`config.mk`:
```
export PLATFORM = asap7
export DESIGN_NAME = alu_operand_sequencer
export DESIGN_NICKNAME = d
export VERILOG_FILES = /design/src/rtl/alu_operand_sequencer.sv
export SDC_FILE = /design/constraint.sdc
export NUM_CORES = 1
export LEC_CHECK = 0
export ABC_AREA = 1
export BUFFER_PORTS_ARGS = -buffer_cell BUFx2_ASAP7_75t_R
export CAP_MARGIN = 20
export CORE_ASPECT_RATIO = 1.5
export CORE_MARGIN = 2.5
export CORE_UTILIZATION = 50
export CORNER = TC
export CTS_BUF_LIST = BUFx16f_ASAP7_75t_R
export CTS_CLUSTER_SIZE = 30
export DETAILED_ROUTE_END_ITERATION = 16
export PLACE_DENSITY = 0.74
export REMOVE_ABC_BUFFERS = 1
export SYNTH_ARGS = -nofsm -noshare
export SYNTH_HDL_FRONTEND = slang
export SYNTH_SLANG_ARGS = --single-unit
```
`constraint.sdc`:
```
# times in ps, capacitances in fF
create_clock -name clk -period 378 [get_ports clk]
set_input_delay 56.7 -clock clk [delete_from_list [all_inputs] [get_ports clk]]
set_output_delay 56.7 -clock clk [all_outputs]
set_load 2 [all_outputs]
```
`src/rtl/alu_operand_sequencer.sv`:
```
// rtl/alu_operand_sequencer.sv - SAP-1 style operand capture and handshaked add/sub with result flags
module alu_operand_sequencer #(
    parameter int WIDTH = 4
) (
    input  logic             clk,
    input  logic             rst,
    input  logic [WIDTH-1:0] bus_in,
    input  logic             load_a,
    input  logic             load_b,
    input  logic             op_valid,
    input  logic             op_sub,
    input  logic             op_wb,
    output logic             op_ready,
    output logic             res_valid,
    input  logic             res_ready,
    output logic [WIDTH-1:0] result,
    output logic             carry_flag,
    output logic             zero_flag,
    output logic             ovf_flag,
    output logic [WIDTH-1:0] a_out,
    output logic [WIDTH-1:0] b_out
);

    typedef enum logic [1:0] {
        S_IDLE = 2'd0,
        S_EXEC = 2'd1,
        S_HOLD = 2'd2
    } state_t;

    state_t state_q, state_d;

    logic [WIDTH-1:0] a_q, a_d;
    logic [WIDTH-1:0] b_q, b_d;
    logic [WIDTH-1:0] opa_q, opa_d;
    logic [WIDTH-1:0] opb_q, opb_d;
    logic             sub_q, sub_d;
    logic             wb_q, wb_d;
    logic [WIDTH-1:0] result_q, result_d;
    logic             carry_q, carry_d;
    logic             zero_q, zero_d;
    logic             ovf_q, ovf_d;

    logic             accept;
    logic             release_res;
    logic [WIDTH-1:0] bx;
    logic [WIDTH:0]   sum;

    assign accept      = (state_q == S_IDLE) && op_valid;
    assign release_res = (state_q == S_HOLD) && res_ready;

    always_ff @(posedge clk) begin
        if (rst) begin
            state_q <= S_IDLE;
        end else begin
            state_q <= state_d;
        end
    end

    always_comb begin
        state_d = state_q;
        case (state_q)
            S_IDLE:  if (op_valid) state_d = S_EXEC;
            S_EXEC:  state_d = S_HOLD;
            S_HOLD:  if (res_ready) state_d = S_IDLE;
            default: state_d = S_IDLE;
        endcase
    end

    always_comb begin
        op_ready  = 1'b0;
        res_valid = 1'b0;
        case (state_q)
            S_IDLE:  op_ready  = 1'b1;
            S_HOLD:  res_valid = 1'b1;
            default: ;
        endcase
    end

    // Subtraction is A + ~B + 1, so the carry-in equals the sub bit.
    assign bx  = opb_q ^ {WIDTH{sub_q}};
    assign sum = {1'b0, opa_q} + {1'b0, bx} + {{WIDTH{1'b0}}, sub_q};

    always_comb begin
        a_d      = a_q;
        b_d      = b_q;
        opa_d    = opa_q;
        opb_d    = opb_q;
        sub_d    = sub_q;
        wb_d     = wb_q;
        result_d = result_q;
        carry_d  = carry_q;
        zero_d   = zero_q;
        ovf_d    = ovf_q;

        // Snapshot uses pre-load register values so a same-cycle load does not leak in.
        if (accept) begin
            opa_d = a_q;
            opb_d = b_q;
            sub_d = op_sub;
            wb_d  = op_wb;
        end

        if (state_q == S_IDLE) begin
            if (load_a) a_d = bus_in;
            if (load_b) b_d = bus_in;
        end

        if (state_q == S_EXEC) begin
            result_d = sum[WIDTH-1:0];
            carry_d  = sum[WIDTH];
            zero_d   = (sum[WIDTH-1:0] == '0);
            ovf_d    = (opa_q[WIDTH-1] == bx[WIDTH-1]) &&
                       (sum[WIDTH-1] != opa_q[WIDTH-1]);
        end

        if (release_res && wb_q) begin
            a_d = result_q;
        end
    end

    always_ff @(posedge clk) begin
        if (rst) begin
            a_q      <= '0;
            b_q      <= '0;
            opa_q    <= '0;
            opb_q    <= '0;
            sub_q    <= 1'b0;
            wb_q     <= 1'b0;
            result_q <= '0;
            carry_q  <= 1'b0;
            zero_q   <= 1'b0;
            ovf_q    <= 1'b0;
        end else begin
            a_q      <= a_d;
            b_q      <= b_d;
            opa_q    <= opa_d;
            opb_q    <= opb_d;
            sub_q    <= sub_d;
            wb_q     <= wb_d;
            result_q <= result_d;
            carry_q  <= carry_d;
            zero_q   <= zero_d;
            ovf_q    <= ovf_d;
        end
    end

    assign result     = result_q;
    assign carry_flag = carry_q;
    assign zero_flag  = zero_q;
    assign ovf_flag   = ovf_q;
    assign a_out      = a_q;
    assign b_out      = b_q;

endmodule
```
==> results.toml, run 1 <==
[outcome]
status = "complete, no violations"

[detailed_routing]
routedWlPerCell_um = 1.602
drc = 0
initialDrtViolationCount = 10
ant_nets = 0
viasPerCell = 5.638
postRouteWirelength_um = 407
firstDrtPassIters = 3
vias = 1432

[worst_setup_path]
crit_type = "register to register"
cp.arrival_ps = 324
cp_common_cell = "AOI21x1"
slowest_delay_ps = 85
cp_max_fo = 7
crit_path_start = "sub_q"
crit_path_start_kind = "register"
critPathRequiredTime_ps = 402
path_cells = "XNOR2x1, FAx1, OR3x1, AOI21x1, NAND3x1, AOI21x1"
critPathSlowestCell = "DFFHQNx1"
end_kind = "register"
r2r_slack_ps = 78
r2r_end = "zero_flag"
reg2reg_depth = 6
reg2reg_from = "sub_q"
crit_path_end = "zero_flag"

[synthesis]
synth_cells = 174
syn_area_per_cell_um2 = 0.1233
synth.distinct_cells = 27
synth.top_cells.by_area = "DFFHQNx1 (37%), NAND2x1 (7.7%), OA21x2 (7.6%)"
syn-cell-area_um2 = 21.46
yosysMostFrequentCell = "INVx1"
synth-async-reset-ratio_pct = 0
synth-seq-cells = 27
synth-seq-area-share_pct = 36.68
yosys-top-cells-count = "INVx1 (31), DFFHQNx1 (27), NAND2x1 (19), OA21x2 (16), AOI21x1 (13)"
synth_top_area_share_pct = 36.68
yosysTopAreaCell = "DFFHQNx1"
ys.flop_type = "DFFHQNx1"
yosys_warnings = 1

[die]
die_x_um = 10.35
core_um2 = 40.01
num_rows = 28
die_area_um2 = 134.8
pin_count = 29
initial_core_util_pct = 53.64
die_y_um = 13.02

[timing]
final-setup-viol-count = 0
finClkSkew_ps = 1.693
holdWs_ps = 38.11
hold_viol = 0
setup_tns_ps = 0
slew_headroom_pct = 64.43
worstMarginPinSlew_ps = 113.8
fin_crit_sh_pct = 79.40
grt_setup_unrepaired = "false"
max_freq_ghz = 3.332
finalCriticalPeriod_ps = 300.1
drv_slew = 0

[finish]
finish.utilization_pct = 63.52
drive_above_1_share_pct = 33.33
antenna_cells = 0
area_growth_pct = 18.41
fin_nets = 212

[global_routing]
grt.busiest_layer = "M3"
use_m3_pct = 8.427
grt_usage_pct = 3.673
grt_pass1_vias = 1419
grt_max_degree = 18
gr-total-overflow = 0
grt_first_pass_wirelength_um = 641
grtUsagem2_pct = 5.926
m4_usage_pct = 2.378

[power_and_ir_drop]
swShare_pct = 28.41
irDropWorstVdd_uv = 4591
p_leak_nw = 20.97
comb_power_share_pct = 23.8
switchingPower_uw = 69.77
clockPowerShare_pct = 34.5
p_int_uw = 175.8
seq_power_share_pct = 41.6
pwr_density_cell_nw_per_um2 = 9665

[cts]
cts_setup_buffers = 0
post_cts_resized = 0
cts_tree = "done"
insertion_delay_ps = 38
cts.sinks = 27
cts_buffers = 3
ctsHtreeMaxLevel = 1
path_clk_slew_ps = 12
cts.path.max_buffers = 2
cts_hold_buf = 0
cts-root-buf = "BUFx16f"

[place]
gp_congestion = 0.5395
dp_hpwl_um = 345.3
io_buffers = 28

[run]
cap_viol_max_count = 0

[hold_path]
min_from = "op_valid"
hp-class = "primary input to register"
[per-stage QoR]
stage	total power, mW	worst slack, ps	cell area [um^2]	instances
final	0.2456	77.86	25.41	254
after global routing	0.2516	69.47	25.41	254
after CTS	0.2467	77.59	25.41	254
after detailed placement	0.1633	73.47	24.41	250
after global placement	0.1624	80.27	24.41	250
after floorplan	0.1510	89.40	20.73	166
[worst min-delay path by stage]
stage	end	slack, ps	depth (start not counted)
2_1_floorplan	zero_flag	51	1
3_3_place_gp	opb_q[1]	59	1
3_5_place_dp	opb_q[1]	59	1
4_1_cts	state_q[0]	38	2
5_1_grt	state_q[0]	38	2
6_report	state_q[0]	38	2
[worst max-delay path: cells and delay by family (launching register included)]
family,cells,cell delay [ps]
xor+xnor,1,48
fa+ha+maj,1,72
compound gates,2,28
simple gates,2,53
flops,1,85
[power groups by stage]
stage          registers (mW)  logic (mW)  clock network, mW
3_3_place_gp            0.104      0.0581                  0
5_1_grt                 0.103      0.0616             0.0872
6_report                0.102      0.0585             0.0848
2_1_floorplan           0.104      0.0474                  0
3_5_place_dp            0.104      0.0589                  0
4_1_cts                 0.102      0.0592             0.0852
[flip-flops by register name, summed over array words and instances, names as in the netlist]
register	count
a_out	4
b_out	4
opa_q	4
opb_q	4
result	4
state_q	2
carry_flag	1
ovf_flag	1
sub_q	1
wb_q	1
zero_flag	1
[cell usage in the layout (no fill, tap or decap), drive strengths merged, types with 5 or more instances in the layout]
cell type and instances:
NOR2 6, OA21 16, AO21 10, OA211 5
AOI21 13, INV 35, AND3 9, DFFHQN 27
BUF 31, NAND2 21
[area by class of cell]
| cell class | count | area (um^2) |
|---|---|---|
| Fill cell | 226 | 14.59 |
| Inverter | 34 | 1.531 |
| Clock buffer | 3 | 0.9623 |
| Multi-Input combinational cell | 105 | 11.33 |
| Tap cell | 56 | 1.633 |
| Sequential cell | 27 | 7.873 |
| Clock inverter | 1 | 0.04374 |
| Timing Repair Buffer | 28 | 2.041 |
[cell families after synthesis]
family	share of synthesized area (%)
compound gates	26.97
xor+xnor	4.008
fa+ha+maj	0.9511
buf+inv	10.53
flops	36.68
simple gates	20.86
[routing by layer]
layer | vias to the layer above | routed length (um)
M4 | 18 | 47
M7 | - | 0
M3 | 70 | 215
M5 | 2 | 13
M6 | 0 | 0
M2 | 745 | 130
M1 | 597 | -
Power figures use the tool's default switching activity.
==> inputs of run 2 (changes only) <==
- ABC_AREA: 1 -> 0
- clock period: 378 -> 282 ps (I/O delays scaled with it)
==> run 2 against run 1 <==
Net effect: the run now ends with negative setup slack unresolved; core utilization grew 0.92 points; die area fell by 3.2%; clock skew grew 0.83 ps; critical path type unchanged; largest cell class unchanged.
==> results.toml, run 2 <==
[outcome]
status = "complete, but fails checks"
failed_checks = "negative setup slack"

[finish]
antenna_cells = 0
fin_nets = 203
final_cell_area_um2 = 24.99
finish.utilization_pct = 64.44
final_cell_mix = "BUFx2 (28), DFFHQNx1 (27), OA211x2 (26)"
fin_cells = 245
layout_commonest_cell = "BUFx2"
area_growth_pct = 23.31
drive_above_1_share_pct = 48.68

[place]
placed_cell_area_um2 = 23.98
dp_cells = 241
io_buffers = 28
dp_hpwl_um = 349.6
gp_congestion = 0.5307

[cts]
post_cts_resized = 0
path_clk_slew_ps = 12
cts_buffers = 3
cts_tree = "done"
cts.sinks = 27
cts-root-buf = "BUFx16f"
cts_setup_buffers = 0
cts_hold_buf = 0
insertion_delay_ps = 38
ctsHtreeMaxLevel = 1
cts.path.max_buffers = 2

[detailed_routing]
initialDrtViolationCount = 17
ant_nets = 0
postRouteWirelength_um = 429
viasPerCell = 6.073
routedWlPerCell_um = 1.751
vias = 1488
drc = 0
firstDrtPassIters = 2

[worst_setup_path]
crit_path_start_kind = "register"
critPathSlowestCell = "DFFHQNx1"
critPathBufInv = 1
end_kind = "register"
crit_type = "register to register"
reg2reg_depth = 9
cp_num_cells = 9
slowest_delay_ps = 54
cp_common_cell = "XNOR2x2"
cp.arrival_ps = 318
cp_max_fo = 2
critPathRequiredTime_ps = 306
crit_family = "XOR/XNOR gates"
path_cells = "INVx1, AND2x2, AO21x1, FAx1, XNOR2x2, XNOR2x2, OR3x1, OA21x2, AOI211x1"

[timing]
drv_slew = 0
final-setup-viol-count = 1
finClkSkew_ps = 2.518
worstMarginPinSlew_ps = 128.1
grt_setup_unrepaired = "true"
hold_viol = 0
fin_crit_sh_pct = 104.2
max_freq_ghz = 3.403
finalCriticalPeriod_ps = 293.8
slew_headroom_pct = 59.97
setup_slack_ps = -11.84

[synthesis]
yosysTopAreaCell = "DFFHQNx1"
ys.flop_type = "DFFHQNx1"
syn_area_per_cell_um2 = 0.1299
syn-cell-area_um2 = 20.27
synth.distinct_cells = 25
synth_top_area_share_pct = 38.85
yosysMostFrequentCell = "DFFHQNx1"
yosys-top-cells-count = "DFFHQNx1 (27), OA211x2 (26), INVx1 (23), AO21x1 (15), NAND2x1 (14)"
synth-seq-area-share_pct = 38.85
synth-seq-cells = 27
synth.top_cells.by_area = "DFFHQNx1 (39%), OA211x2 (15%), AO21x1 (6.5%)"
synth-async-reset-ratio_pct = 0
yosys_warnings = 1
synth_cells = 156

[power_and_ir_drop]
comb_power_share_pct = 26.2
pwr_density_cell_nw_per_um2 = 13510
irDropWorstVdd_uv = 7866
p_leak_nw = 21.39
seq_power_share_pct = 39.9
clockPowerShare_pct = 33.9
swShare_pct = 26.17
p_int_uw = 249.3
switchingPower_uw = 88.36

[die]
pin_count = 29
num_rows = 28
die_area_um2 = 130.5
core_um2 = 38.78
die_y_um = 12.80
die_x_um = 10.20
initial_core_util_pct = 52.25

[global_routing]
grt_usage_pct = 4.144
grt_first_pass_wirelength_um = 689
grt_pass1_vias = 1462
grt_max_degree = 26
gr-total-overflow = 0

[hold_path]
hp-class = "primary input to register"
hold_depth = 2

[run]
cap_viol_max_count = 0
[run 2: cell types whose count changed in the layout (fill, tap and decap cells not counted), sizes merged, moves of 8 or more]
cell / change
BUF: +8
OA21: -9
INV: -10
AOI21: -13
OA211: +21
[run 2: metal layers]
layer	vias to the layer above	GRT usage (%)	wire, um
M3	71	8.549	219
M7	-	0	0
M4	21	2.630	48
M1	601	-	-
M5	0	1.631	23
M2	795	7.360	138
M6	0	0	0
[run 2: final timing paths]
kind,startpoint,end,slack (ps)
setup / recovery,opb_q[0],zero_flag,-12
hold / removal,rst,zero_flag,18
setup reg to reg,opb_q[0],zero_flag,-12
hold reg to reg,result[3],result[3],73
[run 2: power by group through the flow]
stage | Clock [mW] | Combinational (mW) | Sequential (mW)
floorplan | 0 | 0.0656 | 0.139
global placement | 0 | 0.0877 | 0.138
detailed placement | 0 | 0.0885 | 0.138
CTS | 0.115 | 0.0890 | 0.135
global route | 0.117 | 0.0929 | 0.135
finish | 0.114 | 0.0884 | 0.135
[run 2: cell type report]
cell class / instances / area [um^2]
multi-input combinational: 98 / 10.67
timing repair buffer: 36 / 2.741
sequential: 27 / 7.873
fill: 223 / 13.79
tap: 56 / 1.633
clock buffer: 3 / 0.9623
inverter: 24 / 1.064
clock inverter: 1 / 0.04374
[run 2: through the flow]
step | hold WS, ps | total power [mW] | TNS (ps) | setup WS, ps
6_report | 17.70 | 0.3377 | -11.84 | -11.84
5_1_grt | 18.74 | 0.3457 | -19.61 | -19.61
4_1_cts | 16.36 | 0.3389 | -10.30 | -10.30
3_5_place_dp | 57.19 | 0.2263 | -14.60 | -14.60
3_3_place_gp | 56.61 | 0.2252 | -9.483 | -9.483
2_1_floorplan | 37.99 | 0.2042 | -26.74 | -25.61
[run 2: cell families after synthesis]
group | count (synthesis) | share of synthesized area [%]
adders and majority gates | 3 | 2.302
AOI/OAI and AO/OA | 55 | 30.14
DFF | 27 | 38.85
xor gates and xnor gates | 7 | 5.540
buffers and inverters | 31 | 8.489
and+or+nand+nor | 33 | 14.68
==> inputs of run 3 (changes only) <==
- CELL_PAD_IN_SITES_DETAIL_PLACEMENT: default -> 0
- CELL_PAD_IN_SITES_GLOBAL_PLACEMENT: default -> 1
- CORE_MARGIN: 2.5 -> 1
- CORE_UTILIZATION: 50 -> 43
- PLACE_DENSITY: 0.74 -> default
- PLACE_DENSITY_LB_ADDON: default -> 0.1
==> run 3 against run 2 <==
Net effect: the run still ends with negative setup slack unresolved; worst hold slack worse by 1.6 ps; wire length is 7.0% lower; combinational power is 0.8% higher; critical path depth stayed put; via count is 1.4% higher; register-to-register slack better by 4 ps; worst setup slack better by 4.2 ps; die area is 39% lower; power is 0.54% higher; critical path type unchanged; critical endpoint unchanged; highest routed layer unchanged.
==> results.toml, run 3 (synthesis results as in run 2) <==
[hold_path]
hp-class = "primary input to register"

[timing]
hold_viol = 0
max_freq_ghz = 3.452
finClkSkew_ps = 2.231
final-setup-viol-count = 1
slew_headroom_pct = 78.46
worstMarginPinSlew_ps = 68.93
finalCriticalPeriod_ps = 289.7
setup_tns_ps = -7.655
drv_slew = 0
fin_crit_sh_pct = 102.7
setup_slack_ps = -7.655
grt_setup_unrepaired = "true"

[cts]
cts_buffers = 3
path_clk_slew_ps = 12
cts.sinks = 27
post_cts_resized = 0
ctsHtreeMaxLevel = 1
cts-root-buf = "BUFx16f"
cts_tree = "done"
cts_hold_buf = 0
cts.path.max_buffers = 2
insertion_delay_ps = 38

[worst_setup_path]
r2r_end = "zero_flag"
reg2reg_from = "opb_q[0]"
end_kind = "register"
crit_path_start_kind = "register"
cp.arrival_ps = 314
critPathRequiredTime_ps = 306
cp_max_fo = 2
reg2reg_depth = 9
crit_type = "register to register"
r2r_slack_ps = -8
crit_path_start = "opb_q[0]"
crit_path_end = "zero_flag"

[detailed_routing]
m4_length_um = 29
m2_length_um = 141
initialDrtViolationCount = 11
firstDrtPassIters = 2
drc = 0
ant_nets = 0
wl_m3_um = 214
postRouteWirelength_um = 399
vias = 1509
viasPerCell = 6.012
top_layer_used = "M5"
routedWlPerCell_um = 1.590

[finish]
layout_commonest_cell = "BUFx2"
fin_nets = 205
finish.utilization_pct = 56.15
fin_cells = 251
drive_above_1_share_pct = 49.74
area_growth_pct = 24.82
final_cell_mix = "BUFx2 (28), DFFHQNx1 (27), OA211x2 (26)"
seq_area_um2 = 7.873
multi_input_area_um2 = 10.67
antenna_cells = 0
fillers = 262
final_cell_area_um2 = 25.30

[global_routing]
grt_usage_pct = 6.295
grt_pass1_vias = 1500
gr-total-overflow = 0
grt_max_degree = 28
grt_first_pass_wirelength_um = 651

[run]
cap_viol_max_count = 0

[place]
gp_congestion = 0.5510
dp_cells = 247
placed_cell_area_um2 = 24.28
dp_hpwl_um = 322.7
io_buffers = 28
dp_slack_ps = -13.90

[die]
initial_core_util_pct = 44.98
pin_count = 29
die_area_um2 = 79.15
num_rows = 30
core_um2 = 45.05
die_x_um = 7.605
die_y_um = 10.41

[power_and_ir_drop]
pwr_density_cell_nw_per_um2 = 13420
p_leak_nw = 21.67
irDropWorstVdd_uv = 7053

[outcome]
status = "complete, but fails checks"
failed_checks = "negative setup slack"
==> run 3: changes by cell type in the layout (fill, tap and decap cells not counted) <==
cell,previous run,this run
INVx2,1,2
INVx1,24,23
BUFx3,8,10
==> run 3: what timing repair did <==
action,CTS,global route
setup endpoints to repair,1,2
setup buffers,0,0
endpoints found under the hold margin,0,0
==> run 3: worst min-delay path by stage <==
stage | startpoint | cells past startpoint | to | slack [ps]
floorplan | rst | 1 | zero_flag | 38
global placement | rst | 2 | zero_flag | 56
detailed placement | rst | 2 | zero_flag | 57
CTS | rst | 2 | zero_flag | 16
global route | rst | 2 | zero_flag | 16
finish | rst | 2 | zero_flag | 16
==> run 3: critical path, cell delays in order, from the launching register on <==
cell and delay [ps]:
DFFHQNx1 53, INVx1 13, AND2x2 23, AO21x1 26
FAx1 31, XNOR2x2 35, XNOR2x2 35, OR3x1 28
OA21x2 18, AOI211x1 14
==> run 3: routing by layer <==
| metal | vias up | track usage, % |
|---|---|---|
| M6 | 0 | 0 |
| M5 | 0 | 1.852 |
| M4 | 17 | 2.492 |
| M2 | 831 | 12.02 |
| M1 | 605 | - |
| M7 | - | 0 |
| M3 | 56 | 14.00 |
==> run 3: layout make-up <==
type	count	area share, %
Inverter	24	4.207
Sequential cell	27	31.12
Clock buffer	3	3.804
Tap cell	60	6.916
Clock inverter	1	0.2305
Multi-Input combinational cell	98	42.19
Timing Repair Buffer	38	11.53
==> run 3: power breakdown <==
part	internal (mW)	total [mW]	switching, mW	leakage (nW)
Sequential	0.128	0.135	0.00704	6.08
Clock	0.0748	0.116	0.0410	1.59
Combinational	0.0479	0.0891	0.0412	14.0
==> run 3: per-stage QoR <==
stage | hold WS, ps | total power [mW]
floorplan | 37.99 | 0.2042
global placement | 56.09 | 0.2260
detailed placement | 57.01 | 0.2271
CTS | 16.04 | 0.3412
global route | 15.99 | 0.3484
finish | 16.13 | 0.3395
